File: src/rtl/fetch_sequencer_if.sv
// Bus between the fetch sequencer and the PC / ROM / fetch-register datapath.
// The optional step input exists only when SEQ_STEP_EN is defined.
interface fetch_sequencer_if #(
    parameter int ADDR_W = 12
);
    logic              start;
    logic              flag_z;
    logic [3:0]        instr;
    logic [3:0]        oprnd;
    logic [7:0]        P_B;
    logic              ENPC;
    logic              ENF;
    logic              blo;
    logic [ADDR_W-1:0] load;
    logic              exec_en;
    logic              busy;
    logic              halted;
`ifdef SEQ_STEP_EN
    logic              step;

    modport master (
        input  start, flag_z, instr, oprnd, P_B, step,
        output ENPC, ENF, blo, load, exec_en, busy, halted
    );
    modport slave (
        output start, flag_z, instr, oprnd, P_B, step,
        input  ENPC, ENF, blo, load, exec_en, busy, halted
    );
`else
    modport master (
        input  start, flag_z, instr, oprnd, P_B,
        output ENPC, ENF, blo, load, exec_en, busy, halted
    );
    modport slave (
        output start, flag_z, instr, oprnd, P_B,
        input  ENPC, ENF, blo, load, exec_en, busy, halted
    );
`endif
endinterface

File: src/rtl/fetch_sequencer.sv
// Fetch/decode/branch controller for the PC + program ROM + fetch register datapath.
// Optional single-step mode is enabled by defining SEQ_STEP_EN (adds bus.step and S_WAIT).
module fetch_sequencer #(
    parameter int         ADDR_W  = 12,
    parameter logic [3:0] OPC_JMP = 4'h8,
    parameter logic [3:0] OPC_JZ  = 4'h9,
    parameter logic [3:0] OPC_HLT = 4'hF
) (
    input  logic               clk,
    input  logic               reset,
    fetch_sequencer_if.master  bus,
    output logic [2:0]         state_o
);

    // start and step are level inputs: a 1 sampled on a rising edge in S_IDLE
    // (start) or S_WAIT (step) is consumed by leaving that state; no acknowledge.
`ifdef SEQ_STEP_EN
    typedef enum logic [2:0] {
        S_IDLE   = 3'd0,
        S_FETCH  = 3'd1,
        S_DECODE = 3'd2,
        S_JUMP   = 3'd3,
        S_SKIP   = 3'd4,
        S_HALT   = 3'd5,
        S_WAIT   = 3'd6
    } state_t;
    localparam state_t S_RESUME = S_WAIT;
`else
    typedef enum logic [2:0] {
        S_IDLE   = 3'd0,
        S_FETCH  = 3'd1,
        S_DECODE = 3'd2,
        S_JUMP   = 3'd3,
        S_SKIP   = 3'd4,
        S_HALT   = 3'd5
    } state_t;
    localparam state_t S_RESUME = S_FETCH;
`endif

    state_t state_q, state_d;
    logic   is_ctrl;

    assign is_ctrl = (bus.instr == OPC_JMP) || (bus.instr == OPC_JZ) ||
                     (bus.instr == OPC_HLT);

    always_comb begin
        state_d = state_q;
        case (state_q)
            S_IDLE:   if (bus.start) state_d = S_FETCH;
            S_FETCH:  state_d = S_DECODE;
            S_DECODE: begin
                if (bus.instr == OPC_HLT)
                    state_d = S_HALT;
                else if ((bus.instr == OPC_JMP) || ((bus.instr == OPC_JZ) && bus.flag_z))
                    state_d = S_JUMP;
                else if (bus.instr == OPC_JZ)
                    state_d = S_SKIP;
                else
                    state_d = S_RESUME;
            end
            S_JUMP:   state_d = S_RESUME;
            S_SKIP:   state_d = S_RESUME;
            S_HALT:   state_d = S_HALT;
`ifdef SEQ_STEP_EN
            S_WAIT:   if (bus.step) state_d = S_FETCH;
`endif
            default:  state_d = S_IDLE;
        endcase
    end

    always_ff @(posedge clk or negedge reset) begin
        if (!reset) state_q <= S_IDLE;
        else        state_q <= state_d;
    end

    // Outputs decode the registered state only, so an asserted reset clears
    // them in the same cycle. In S_JUMP the PC points at the target low byte.
    assign bus.ENF     = (state_q == S_FETCH);
    assign bus.ENPC    = (state_q == S_FETCH) || (state_q == S_SKIP);
    assign bus.blo     = (state_q == S_JUMP);
    assign bus.load    = (state_q == S_JUMP) ? ADDR_W'({bus.oprnd, bus.P_B}) : '0;
    assign bus.exec_en = (state_q == S_DECODE) && !is_ctrl;
    assign bus.busy    = (state_q != S_IDLE) && (state_q != S_HALT);
    assign bus.halted  = (state_q == S_HALT);
    assign state_o     = state_q;

endmodule

File: src/flat_wrapper.sv
// flat-port wrapper written by rule: the top's interface ports become plain ports
module fetch_sequencer_flat 
#(
    parameter int         ADDR_W  = 12,
    parameter logic [3:0] OPC_JMP = 4'h8,
    parameter logic [3:0] OPC_JZ  = 4'h9,
    parameter logic [3:0] OPC_HLT = 4'hF
)
  (clk, reset, state_o, bus_start, bus_flag_z, bus_instr, bus_oprnd, bus_P_B, bus_ENPC, bus_ENF, bus_blo, bus_load, bus_exec_en, bus_busy, bus_halted);
  fetch_sequencer_if #(.ADDR_W(ADDR_W)) bus_i ();
  input  logic clk;
  input  logic reset;
  output logic [2:0] state_o;
  input wire logic [$bits(bus_i.start)-1:0] bus_start;
  input wire logic [$bits(bus_i.flag_z)-1:0] bus_flag_z;
  input wire logic [$bits(bus_i.instr)-1:0] bus_instr;
  input wire logic [$bits(bus_i.oprnd)-1:0] bus_oprnd;
  input wire logic [$bits(bus_i.P_B)-1:0] bus_P_B;
  output wire logic [$bits(bus_i.ENPC)-1:0] bus_ENPC;
  output wire logic [$bits(bus_i.ENF)-1:0] bus_ENF;
  output wire logic [$bits(bus_i.blo)-1:0] bus_blo;
  output wire logic [$bits(bus_i.load)-1:0] bus_load;
  output wire logic [$bits(bus_i.exec_en)-1:0] bus_exec_en;
  output wire logic [$bits(bus_i.busy)-1:0] bus_busy;
  output wire logic [$bits(bus_i.halted)-1:0] bus_halted;
  assign bus_i.start = bus_start;
  assign bus_i.flag_z = bus_flag_z;
  assign bus_i.instr = bus_instr;
  assign bus_i.oprnd = bus_oprnd;
  assign bus_i.P_B = bus_P_B;
  assign bus_ENPC = bus_i.ENPC;
  assign bus_ENF = bus_i.ENF;
  assign bus_blo = bus_i.blo;
  assign bus_load = bus_i.load;
  assign bus_exec_en = bus_i.exec_en;
  assign bus_busy = bus_i.busy;
  assign bus_halted = bus_i.halted;
  fetch_sequencer #(.ADDR_W(ADDR_W), .OPC_JMP(OPC_JMP), .OPC_JZ(OPC_JZ), .OPC_HLT(OPC_HLT)) u_core (.clk(clk), .reset(reset), .bus(bus_i), .state_o(state_o));
endmodule
File: config.mk
export PLATFORM = ihp-sg13g2
export DESIGN_NAME = fetch_sequencer_flat
export DESIGN_NICKNAME = d
export VERILOG_FILES = /design/src/rtl/fetch_sequencer_if.sv /design/src/rtl/fetch_sequencer.sv /design/src/flat_wrapper.sv
export SDC_FILE = /design/constraint.sdc
export NUM_CORES = 1
export LEC_CHECK = 0
export ABC_CLOCK_PERIOD_IN_PS = 1000
export BUFFER_PORTS_ARGS = -buffer_cell sg13g2_buf_4
export CORE_AREA = 20 20 83 86
export DETAILED_ROUTE_END_ITERATION = 16
export DIE_AREA = 0 0 103 106
export HOLD_SLACK_MARGIN = 0.15
export PLACE_DENSITY = 0.39
export SETUP_SLACK_MARGIN = 0.15
export SLEW_MARGIN = 20
export SYNTH_ARGS = -nofsm -noshare
export SYNTH_HDL_FRONTEND = slang
export SYNTH_SLANG_ARGS = --single-unit
File: constraint.sdc
create_clock -name clk -period 1 [get_ports clk]
set_input_delay 0.1 -clock clk [delete_from_list [all_inputs] [get_ports clk]]
set_output_delay 0.1 -clock clk [all_outputs]
set_load 0.05 [all_outputs]
File: ihp-sg13g2_excerpts/config.mk
# Some lines of ihp-sg13g2/config.mk
# A value set with ?= is a default, which the design's own settings replace.
export DONT_USE_CELLS += \
sg13g2_lgcp_1 \
sg13g2_sighold \
sg13g2_slgcp_1 \
sg13g2_dfrbp_2
export CORE_MARGIN ?= 17.5
export PLACE_DENSITY ?= 0.65
export MIN_ROUTING_LAYER    ?= Metal2
export MAX_ROUTING_LAYER    ?= Metal5
File: ihp-sg13g2_excerpts/tech.lef
# Some lines of ihp-sg13g2/lef/sg13g2_tech.lef
LAYER Metal2
  TYPE ROUTING ;
  DIRECTION VERTICAL ;
  PITCH 0.48 ;
  WIDTH 0.20 ;
END Metal2
LAYER Metal3
  TYPE ROUTING ;
  DIRECTION HORIZONTAL ;
  PITCH 0.42 ;
  WIDTH 0.20 ;
END Metal3
LAYER Metal4
  TYPE ROUTING ;
  DIRECTION VERTICAL ;
  PITCH 0.48 ;
  WIDTH 0.20 ;
END Metal4
LAYER Metal5
  TYPE ROUTING ;
  DIRECTION HORIZONTAL ;
  PITCH 0.42 ;
  WIDTH 0.20 ;
END Metal5
# Some lines of ihp-sg13g2/lef/sg13g2_stdcell.lef
SITE CoreSite
  CLASS CORE ;
  SIZE 0.48 BY 3.78 ;
END CoreSite
File: ihp-sg13g2_excerpts/setRC.tcl
# Some lines of ihp-sg13g2/setRC.tcl
# kohm/um and pF/um, for estimates until the routed wires are extracted.
set_layer_rc -layer Metal2 -resistance 2.53519E-03 -capacitance 1.69121E-04
set_layer_rc -layer Metal3 -resistance 1.54329E-03 -capacitance 1.82832E-04
set_layer_rc -layer Metal4 -resistance 6.31424E-04 -capacitance 1.66454E-04
set_layer_rc -layer Metal5 -resistance 6.84051E-04 -capacitance 8.57431E-05
set_wire_rc -signal -resistance 2.07259E-03 -capacitance 1.73072E-04
set_wire_rc -clock -resistance 2.48603E-03 -capacitance 1.44812E-04
File: ihp-sg13g2_excerpts/cells.lib
/* Excerpt of the cell library that the flow read, with its values unchanged. Cells: for some kinds
   of gate, the type with the most instances after synthesis of run 1. It also covers part of the
   worst setup path after layout of run 1. Some of that path's arcs have their delay table, with
   only the index points near the path's slews and loads. Further tables are examples, with their
   first few index points only. Everything else is left out. */
/* ihp-sg13g2/lib/sg13g2_stdcell_typ_1p20V_25C.lib */
library (sg13g2_stdcell_typ_1p20V_25C) {
  delay_model : table_lookup;
  capacitive_load_unit (1,pf);
  leakage_power_unit : "1pW";
  time_unit : "1ns";
  voltage_unit : "1V";
  nom_temperature : 25;
  nom_voltage : 1.2;
  operating_conditions (sg13g2_stdcell_typ_1p20V_25C) {
    process : 1;
    temperature : 25;
    voltage : 1.2;
  }
  power_lut_template (POWER_7x7ds1) {
    variable_1 : input_transition_time;
    variable_2 : total_output_net_capacitance;
  }
  lu_table_template (TIMING_DELAY_7x7ds1) {
    variable_1 : input_net_transition;
    variable_2 : total_output_net_capacitance;
  }
  power_lut_template (passive_POWER_7x1ds1) {
    variable_1 : input_transition_time;
  }
  cell (sg13g2_and2_1) {
    area : 9.072;
    cell_leakage_power : 137.61;
    pin (X) {
      direction : "output";
      function : "(A*B)";
      internal_power () {
        related_pin : "B";
        rise_power (POWER_7x7ds1) {
          index_1 ("0.0186, 0.0966, 0.174");
          index_2 ("0.001, 0.0234, 0.039");
          values ( \
            "0.00794628, 0.00835555, 0.00835794", \
            "0.00769558, 0.00806195, 0.00815991", \
            "0.00764991, 0.00795531, 0.00799066" \
          );
        }
      }
    }
    pin (A) {
      direction : "input";
      capacitance : 0.00254256;
    }
    pin (B) {
      direction : "input";
      capacitance : 0.00253612;
    }
  }
  cell (sg13g2_and2_2) {
    area : 10.8864;
    pin (X) {
      direction : "output";
      function : "(A*B)";
      timing () {
        related_pin : "B";
        timing_sense : positive_unate;
        timing_type : combinational;
        cell_rise (TIMING_DELAY_7x7ds1) {
          index_1 ("0.0186, 0.0966");
          index_2 ("0.001, 0.0468, 0.078");
          values ( \
            "0.0863817, 0.164218, 0.208246", \
            "0.119986, 0.198528, 0.24261" \
          );
        }
      }
    }
    pin (A) {
      direction : "input";
      capacitance : 0.00253864;
    }
    pin (B) {
      direction : "input";
      capacitance : 0.00255322;
    }
  }
  cell (sg13g2_buf_1) {
    area : 7.2576;
    pin (X) {
      direction : "output";
      function : "A";
      timing () {
        related_pin : "A";
        timing_sense : positive_unate;
        timing_type : combinational;
        cell_rise (TIMING_DELAY_7x7ds1) {
          index_1 ("0.0186, 0.0966");
          index_2 ("0.001, 0.0234, 0.039");
          values ( \
            "0.0497009, 0.115315, 0.158891", \
            "0.0829743, 0.149228, 0.192875" \
          );
        }
      }
    }
    pin (A) {
      direction : "input";
      capacitance : 0.00226339;
    }
  }
  cell (sg13g2_buf_16) {
    area : 45.36;
    pin (X) {
      direction : "output";
      function : "A";
      timing () {
        related_pin : "A";
        timing_sense : positive_unate;
        timing_type : combinational;
        cell_rise (TIMING_DELAY_7x7ds1) {
          index_1 ("0.0186, 0.0966, 0.174");
          index_2 ("0.001, 0.3744");
          values ( \
            "0.0559696, 0.129942", \
            "0.09361, 0.168776", \
            "0.118026, 0.195208" \
          );
        }
      }
    }
    pin (A) {
      direction : "input";
      capacitance : 0.0170499;
    }
  }
  cell (sg13g2_buf_8) {
    area : 23.5872;
    pin (X) {
      direction : "output";
      function : "A";
      timing () {
        related_pin : "A";
        timing_sense : positive_unate;
        timing_type : combinational;
        cell_rise (TIMING_DELAY_7x7ds1) {
          index_1 ("0.0186, 0.0966");
          index_2 ("0.001, 0.1872, 0.312");
          values ( \
            "0.0558704, 0.128711, 0.172578", \
            "0.0936785, 0.167695, 0.211413" \
          );
        }
      }
    }
    pin (A) {
      direction : "input";
      capacitance : 0.00856578;
    }
  }
  cell (sg13g2_dfrbpq_1) {
    area : 48.9888;
    cell_leakage_power : 510.516;
    pin (Q) {
      direction : "output";
      function : "IQ";
    }
    pin (CLK) {
      direction : "input";
      capacitance : 0.00276968;
      internal_power () {
        rise_power (passive_POWER_7x1ds1) {
          index_1 ("0.0186, 0.0966");
          values ( \
            "0.0110468, 0.0106605" \
          );
        }
      }
    }
    pin (D) {
      direction : "input";
      capacitance : 0.00141962;
    }
    pin (RESET_B) {
      direction : "input";
      capacitance : 0.00508666;
    }
    ff (IQ,IQN) {
      clear : "RESET_B'";
      clocked_on : "CLK";
      next_state : "D";
    }
  }
  cell (sg13g2_dfrbpq_2) {
    area : 50.8032;
    pin (Q) {
      direction : "output";
      function : "IQ";
      timing () {
        related_pin : "CLK";
        timing_sense : non_unate;
        timing_type : rising_edge;
        cell_rise (TIMING_DELAY_7x7ds1) {
          index_1 ("0.0186, 0.0966");
          index_2 ("0.001, 0.0468");
          values ( \
            "0.167479, 0.239245", \
            "0.205028, 0.276785" \
          );
        }
      }
    }
    pin (CLK) {
      direction : "input";
      capacitance : 0.00277906;
    }
    pin (D) {
      direction : "input";
      capacitance : 0.00142328;
    }
    pin (RESET_B) {
      direction : "input";
      capacitance : 0.00513072;
    }
    ff (IQ,IQN) {
      clear : "RESET_B'";
      clocked_on : "CLK";
      next_state : "D";
    }
  }
  cell (sg13g2_nor2b_2) {
    area : 12.7008;
    pin (Y) {
      direction : "output";
      function : "!(A+!B_N)";
      timing () {
        related_pin : "B_N";
        timing_sense : positive_unate;
        timing_type : combinational;
        cell_rise (TIMING_DELAY_7x7ds1) {
          index_1 ("0.0186, 0.0966, 0.174");
          index_2 ("0.001, 0.0468");
          values ( \
            "0.0785573, 0.213982", \
            "0.116584, 0.252127", \
            "0.14183, 0.278166" \
          );
        }
      }
    }
    pin (A) {
      direction : "input";
      capacitance : 0.00567165;
    }
    pin (B_N) {
      direction : "input";
      capacitance : 0.00268047;
    }
  }
  cell (sg13g2_o21ai_1) {
    area : 9.072;
    cell_leakage_power : 126.64;
    pin (Y) {
      direction : "output";
      function : "!((A1+A2)*B1)";
    }
    pin (A1) {
      direction : "input";
      capacitance : 0.00337155;
    }
    pin (A2) {
      direction : "input";
      capacitance : 0.0033406;
    }
    pin (B1) {
      direction : "input";
      capacitance : 0.00320963;
    }
  }
}
# Cells and area after synthesis of run 1, for the excerpt's cell types
[synth_cell_usage]
columns = ["cell", "n", "total_area_um2"]
rows = [
  ["and2_1", 13, 117.9],
  ["o21ai_1", 4, 36.3],
  ["dfrbpq_1", 3, 147.0],
  ["buf_8", 1, 23.6],
  ["nor2b_2", 1, 12.7],
  ["and2_2", 1, 10.9],
  ["other types (12)", 21, 196.0],
  ["total", 44, 544.3],
]

# Worst setup path after layout of run 1, arc by arc
# Loads are pin plus wire capacitance. Wire resistance can move a delay away from a plain table lookup.
[layout_launch]
kind = "reg-to-output"
launch_clock_arrival_ns = 0.1314
[layout_path_arcs]
columns = ["cell", "pins", "edges", "input_wire_delay_ns", "input_transition_ns", "load_cap_pF", "arc_delay_ns", "t_out_ns"]
rows = [
  ["dfrbpq_2", "CLK->Q", "rise->rise", 0.0000, 0.0270, 0.0072, 0.1812, 0.3125],
  ["nor2b_2", "B_N->Y", "rise->rise", 0.0000, 0.0299, 0.0063, 0.0997, 0.4122],
  ["and2_2", "B->X", "rise->rise", 0.0000, 0.0452, 0.0220, 0.1334, 0.5456],
  ["buf_8", "A->X", "rise->rise", 0.0003, 0.0616, 0.0299, 0.0880, 0.6340],
  ["buf_1", "A->X", "rise->rise", 0.0002, 0.0294, 0.0185, 0.1055, 0.7398],
  ["buf_16", "A->X", "rise->rise", 0.0002, 0.0829, 0.0544, 0.0973, 0.8373],
]
[layout_path_end]
arrival_ns = 0.8386
required_ns = 0.9000
path_slack_ns = 0.0614

==> impl_metrics.env, run 1 <==
export IMPL_fin_setup_tns_ns=0
export IMPL_tightest_slew_ns=0.148
export IMPL_arrival_ns=0.84
export IMPL_ys_top_cells_by_area="dfrbpq_1 27%, and2_1 22%, o21ai_1 6.7%"
export IMPL_postSynthCellCount=44
export IMPL_place_congestion=0.552
export IMPL_clockBufferDepth=2
export IMPL_syn_area_um2=544
export IMPL_finalNetCount=120
export IMPL_drtPass1Iterations=4
export IMPL_syn_nets=64
export IMPL_grt_pass1_vias=482
export IMPL_drive_gt1_share_pct=64.6
export IMPL_grt_busiest_layer="Metal2"
export IMPL_p_leak_nw=162
export IMPL_routedWlPerCell_um=26.0
export IMPL_syn_avg_cell_area_um2=12.4
export IMPL_peakVddDrop_mv=3.78
export IMPL_use_metal2_pct=7.86
export IMPL_cts_tree="done"
export IMPL_initial_core_util_pct=14.4
export IMPL_taps=0
export IMPL_core_mm2=0.00377
export IMPL_rsz0062_at_grt="true"
export IMPL_antenna_cells=0
export IMPL_grt_pass1_wl_um=3690
export IMPL_drv_fanout=0
export IMPL_worst_setup_path_end_kind="primary output"
export IMPL_status="completed"
export IMPL_period_needed_ns=0.939
export IMPL_grt_usage_pct=3.28
export IMPL_io_pins=41
export IMPL_period_share_pct=93.9
export IMPL_yosysWarnings=1
export IMPL_cp_max_fo=8
export IMPL_synth_seq_cells=3
export IMPL_yosysTopAreaCellShare_pct=27.0
export IMPL_fmax_mhz=1070
export IMPL_routed_wl_um=2570
export IMPL_crit_type="flip-flop to primary output"
export IMPL_die_h_um=106
export IMPL_grt_max_degree=9
export IMPL_clk_latency_ns=0.13
export IMPL_slew_headroom_pct=94.1
export IMPL_largest_reg_flops=3
export IMPL_grt_antenna_before_repair=0
export IMPL_ant_nets=0
export IMPL_cp_required_ns=0.90
export IMPL_placed_area_mm2=0.00115
export IMPL_grt_overflow=0
export IMPL_grt_util_metal3_pct=5.60
export IMPL_cts_sinks=3
export IMPL_rows=16
export IMPL_drc=0
export IMPL_die_area_mm2=0.0109
export IMPL_p_per_area_mw_per_mm2=1130
export IMPL_synth_seq_area_share_pct=27.0
export IMPL_dp_hpwl_um=2080
export IMPL_io_buffers=40
export IMPL_synth_cell_types=18
export IMPL_htree_levels=1
export IMPL_vias=451
export IMPL_viasPerCell=4.56
export IMPL_hold_viol_final=0
export IMPL_cts_root_buf="buf_2"
export IMPL_clk_pin_slew_ns=0.03
export IMPL_maxSlewViolCount=0
export IMPL_die_w_um=103
export IMPL_numCtsBuffers=3
export IMPL_drt_initial_drc_count=21
export IMPL_use_metal4_pct=0
export IMPL_hold_class="input pin to flip-flop"
export IMPL_synth_largest_area_cell="dfrbpq_1"
export IMPL_crit_path_start_kind="flip-flop"
export IMPL_design_area_mm2=0.00146
export IMPL_syn_to_final_growth_pct=169
export IMPL_setup_violations=0
export IMPL_skew_ns=0.00234
export IMPL_drv_cap=0
[metrics by stage]
| stage | utilization (%) | worst slack [ns] | std cells | hold slack [ns] | power (mW) |
|---|---|---|---|---|---|
| after floorplan | - | 0.0512 | 44 | 0.197 | 0.877 |
| after global placement | 30.5 | 0.131 | 86 | 0.285 | 1.26 |
| after detailed placement | 30.5 | 0.118 | 86 | 0.282 | 1.25 |
| after CTS | 36.2 | 0.0630 | 92 | 0.157 | 1.54 |
| after global routing | 38.8 | 0.0114 | 99 | 0.163 | 1.73 |
| final | 38.8 | 0.0614 | 99 | 0.155 | 1.65 |
[kinds of logic (layout without fill, tap and decap cells)]
kind of cell	after synthesis	after routing	synth area share (%)
AO/OA/AOI/OAI	6	6	10.0
flip-flops	3	3	27.0
XOR/XNOR	1	1	2.67
AND/OR/NAND/NOR	31	31	54.0
buffers and inverters	3	58	6.33
[final cells by class]
cell class	instances	area [um2]
fill	250	2310
sequential	3	152
timing repair buffer	52	878
multi-input combinational	38	388
clock inverter	1	5.44
clock buffer	3	27.2
inverter	2	10.9
[where the power goes]
group | switching [mW] | internal, mW | total, mW
Sequential | 0.0341 | 0.228 | 0.262
Clock | 0.0370 | 0.0614 | 0.0986
Combinational | 0.652 | 0.635 | 1.29
Total | 0.723 | 0.925 | 1.65
[metal layers]
metal / part of all wire [%] / vias up / wire (um)
Metal1: - / 256 / -
Metal2: 49 / 195 / 1260
Metal3: 51 / 0 / 1320
Metal4: 0 / 0 / 0
Metal5: 0 / - / 0
[cells in the mapped netlist]
| cell type | instances |
|---|---|
| nand3_1 | 1 |
| nand4_1 | 1 |
| and2_1 | 13 |
| buf_8 | 1 |
| xnor2_1 | 1 |
| and3_1 | 2 |
| o21ai_1 | 4 |
| nor2b_2 | 1 |
| a21oi_1 | 2 |
| or3_1 | 1 |
| nor2_1 | 3 |
| inv_1 | 2 |
| dfrbpq_1 | 3 |
| nand2b_1 | 3 |
| nand3b_1 | 1 |
| nor2b_1 | 2 |
| and2_2 | 1 |
| nand2_1 | 2 |
[worst paths after layout]
kind / start / endpoint / slack [ns] / depth (start not counted)
max: u_core.state_o[1] / bus_blo / 0.06 / 5
min: bus_instr[0] / u_core.state_o[2] / 0.16 / 3
max reg2reg: u_core.state_o[1] / u_core.state_o[2] / 0.19 / 6
min reg2reg: u_core.state_o[0] / u_core.state_o[1] / 0.39 / 2
max in group asynchronous: reset / u_core.state_o[1] / 0.46 / 2
min in group asynchronous: reset / u_core.state_o[2] / 0.51 / 2
[layout by cell type (no fill, tap or decap)]
| cell type | synthesis | routed |
|---|---|---|
| nor2_1 | 3 | 2 |
| nor2b_1 | 2 | 2 |
| xnor2_1 | 1 | 1 |
| or3_1 | 1 | 1 |
| nand2_1 | 2 | 2 |
| nor2_2 | 0 | 1 |
| nor2b_2 | 1 | 1 |
| dlygate4sd3_1 | 0 | 1 |
| inv_1 | 2 | 3 |
| buf_4 | 0 | 24 |
| buf_8 | 1 | 17 |
| nand2b_1 | 3 | 3 |
| buf_16 | 0 | 1 |
| o21ai_1 | 4 | 4 |
| nand3b_1 | 1 | 1 |
| a21oi_1 | 2 | 2 |
| buf_2 | 0 | 4 |
| buf_1 | 0 | 8 |
| and2_2 | 1 | 13 |
| nand4_1 | 1 | 1 |
| dfrbpq_2 | 0 | 3 |
| nand3_1 | 1 | 1 |
| and2_1 | 13 | 1 |
| and3_1 | 2 | 2 |
[timing repair]
action                                  CTS  global route
hold buffers                              1             0
endpoints found under the hold margin     3             0
resized for setup                        17             5
endpoints found under the setup margin   16            18
setup buffers                             1             7
pin swaps                                 0             3
[worst max-delay path, stage by stage (launching register included)]
cell and delay (ns):
dfrbpq_2 0.18, nor2b_2 0.10, and2_2 0.13, buf_8 0.09
buf_1 0.11, buf_16 0.10
(Power assumes the default switching activity.)
==> run 2: changes to the inputs <==
- ABC_CLOCK_PERIOD_IN_PS: 1000 -> 800
- PLACE_DENSITY: 0.39 -> 0.4
- clock period: 1 -> 0.8 ns (I/O delays scaled with it)
==> run 2 against run 1 <==
  * The flow now finishes with violations (negative setup slack)
  * Flip-flop and latch count is the same
  * Die area unchanged
  * Final area up 6.7%
  * Core utilization rose by 2.6 points
  * Via count grew 1.1%
  * Cell count up 3.0%
  * Non-clock buffer count rose by 3
  * Critical path depth unchanged
  * Sequential power grew 18%
  * Largest cell class unchanged
  * Largest power group unchanged
==> impl_metrics.env, run 2 (synthesis gave the netlist of run 1 again) <==
export IMPL_status="finished with violations"
export IMPL_violations="negative setup slack"
export IMPL_regArea_um2=152
export IMPL_cp_max_fo=8
export IMPL_drv_fanout=0
export IMPL_drtPass1Iterations=4
export IMPL_ctsHoldBuffers=1
export IMPL_skew_ns=0.00364
export IMPL_ant_nets=0
export IMPL_wl_metal4_um=8
export IMPL_worst_setup_path_end_kind="primary output"
export IMPL_multi_input_area_um2=405
export IMPL_layout_commonest_cell="buf_8"
export IMPL_antenna_cells=0
export IMPL_crit_path_start_kind="flip-flop"
export IMPL_taps=0
export IMPL_arrival_ns=0.82
export IMPL_grt_overflow=0
export IMPL_cts_sinks=3
export IMPL_dp_slack_ns=-0.00875
export IMPL_grt_max_degree=9
export IMPL_die_w_um=103
export IMPL_dp_cells=88
export IMPL_routedWlPerCell_um=23.3
export IMPL_clk_latency_ns=0.14
export IMPL_initial_core_util_pct=14.4
export IMPL_grt_pass1_wl_um=3470
export IMPL_num_fill_cells=250
export IMPL_drive_gt1_share_pct=74.5
export IMPL_setup_violations=17
export IMPL_hold_class="input pin to flip-flop"
export IMPL_hold_ws_ns=0.137
export IMPL_cts_tree="done"
export IMPL_grt_pass1_vias=505
export IMPL_io_buffers=40
export IMPL_htree_levels=1
export IMPL_vias=456
export IMPL_period_needed_ns=0.904
export IMPL_crit_type="flip-flop to primary output"
export IMPL_cts_root_buf="buf_2"
export IMPL_drv_cap=0
export IMPL_rows=16
export IMPL_metal3_length_um=893
export IMPL_hp_start="bus_instr[0]"
export IMPL_cp_required_ns=0.72
export IMPL_clockBufferDepth=2
export IMPL_place_congestion=0.521
export IMPL_slew_headroom_pct=95.3
export IMPL_dp_hpwl_um=2010
export IMPL_die_h_um=106
export IMPL_viasPerCell=4.47
export IMPL_worst_slack_ns=-0.104
export IMPL_finalNetCount=123
export IMPL_core_mm2=0.00377
export IMPL_peakVddDrop_mv=7.70
export IMPL_io_pins=41
export IMPL_p_leak_nw=159
export IMPL_fmax_mhz=1110
export IMPL_rsz0062_at_grt="true"
export IMPL_syn_to_final_growth_pct=187
export IMPL_p_per_area_mw_per_mm2=1430
export IMPL_numCtsBuffers=3
export IMPL_period_share_pct=113
export IMPL_maxSlewViolCount=0
export IMPL_layout_common_cells="24 x buf_8, 20 x buf_4, 13 x and2_2"
export IMPL_die_area_mm2=0.0109
export IMPL_drc=0
export IMPL_reg2reg_setup_slack_ns=0.02
export IMPL_grt_usage_pct=3.08
export IMPL_largest_reg_flops=3
export IMPL_hold_path_depth=3
export IMPL_wl_metal2_um=1470
export IMPL_routed_wl_um=2380
export IMPL_timing_rr_start="u_core.state_o[1]"
export IMPL_hold_end="u_core.state_o[2]"
export IMPL_hold_viol_final=0
export IMPL_drt_initial_drc_count=42
export IMPL_rr_worst_depth=6
export IMPL_stdcell_count=102
export IMPL_grt_antenna_before_repair=0
export IMPL_tightest_slew_ns=0.119
export IMPL_clk_pin_slew_ns=0.03
export IMPL_r2r_end="u_core.state_o[2]"
-- run 2: worst max-delay path, stage by stage (launching register included) --
cell and delay (ns):
dfrbpq_2 0.18, nor2b_2 0.10, and2_2 0.13, buf_8 0.09, and2_2 0.10, buf_8 0.09
-- run 2: how the worst max path moves through the flow --
stage / startpoint / slack (ns) / endpoint
3_3_place_gp: u_core.state_o[1] / 0.0006 / bus_load[10]
2_1_floorplan: u_core.state_o[1] / -0.13 / bus_load[10]
4_1_cts: u_core.state_o[1] / -0.10 / bus_load[7]
6_report: u_core.state_o[1] / -0.10 / bus_load[9]
3_5_place_dp: u_core.state_o[1] / -0.009 / bus_load[7]
5_1_grt: u_core.state_o[1] / -0.16 / bus_load[9]
-- run 2: timing repair --
action                                 CTS  global route
gates resized for setup                 28             4
cloned                                   0             0
setup buffers                            8             1
setup endpoints to repair               22            24
pin swaps                                4             2
endpoints found under the hold margin    4             1
-- run 2: through the flow --
stage	util [%]	setup TNS, ns	power [mW]	instance area, um2
4_1_cts	40.3	-1.50	2.17	1520
2_1_floorplan	-	-1.30	1.11	581
5_1_grt	41.3	-2.52	2.35	1560
3_3_place_gp	31.6	0	1.61	1190
3_5_place_dp	31.6	-0.0487	1.61	1190
6_report	41.3	-1.48	2.23	1560
-- run 2: cell type report --
type	instances	share of cell area, %
clock inverter	1	0.349
inverter	2	1.05
clock buffer	3	1.74
sequential	3	9.77
multi-input combinational	38	25.9
timing repair buffer	55	61.2
-- run 2: report_power, final --
group,internal [mW],switching [mW]
Clock,0.0769,0.0531
Combinational,0.950,0.836
Sequential,0.284,0.0259
Total,1.31,0.915
-- run 2: routing by layer --
layer / GRT usage [%] / up-vias / part of all wire [%]
Metal1: - / 260 / -
Metal2: 8.97 / 194 / 62
Metal3: 4.11 / 2 / 38
Metal4: 0 / 0 / 0.34
Metal5: 0 / - / 0
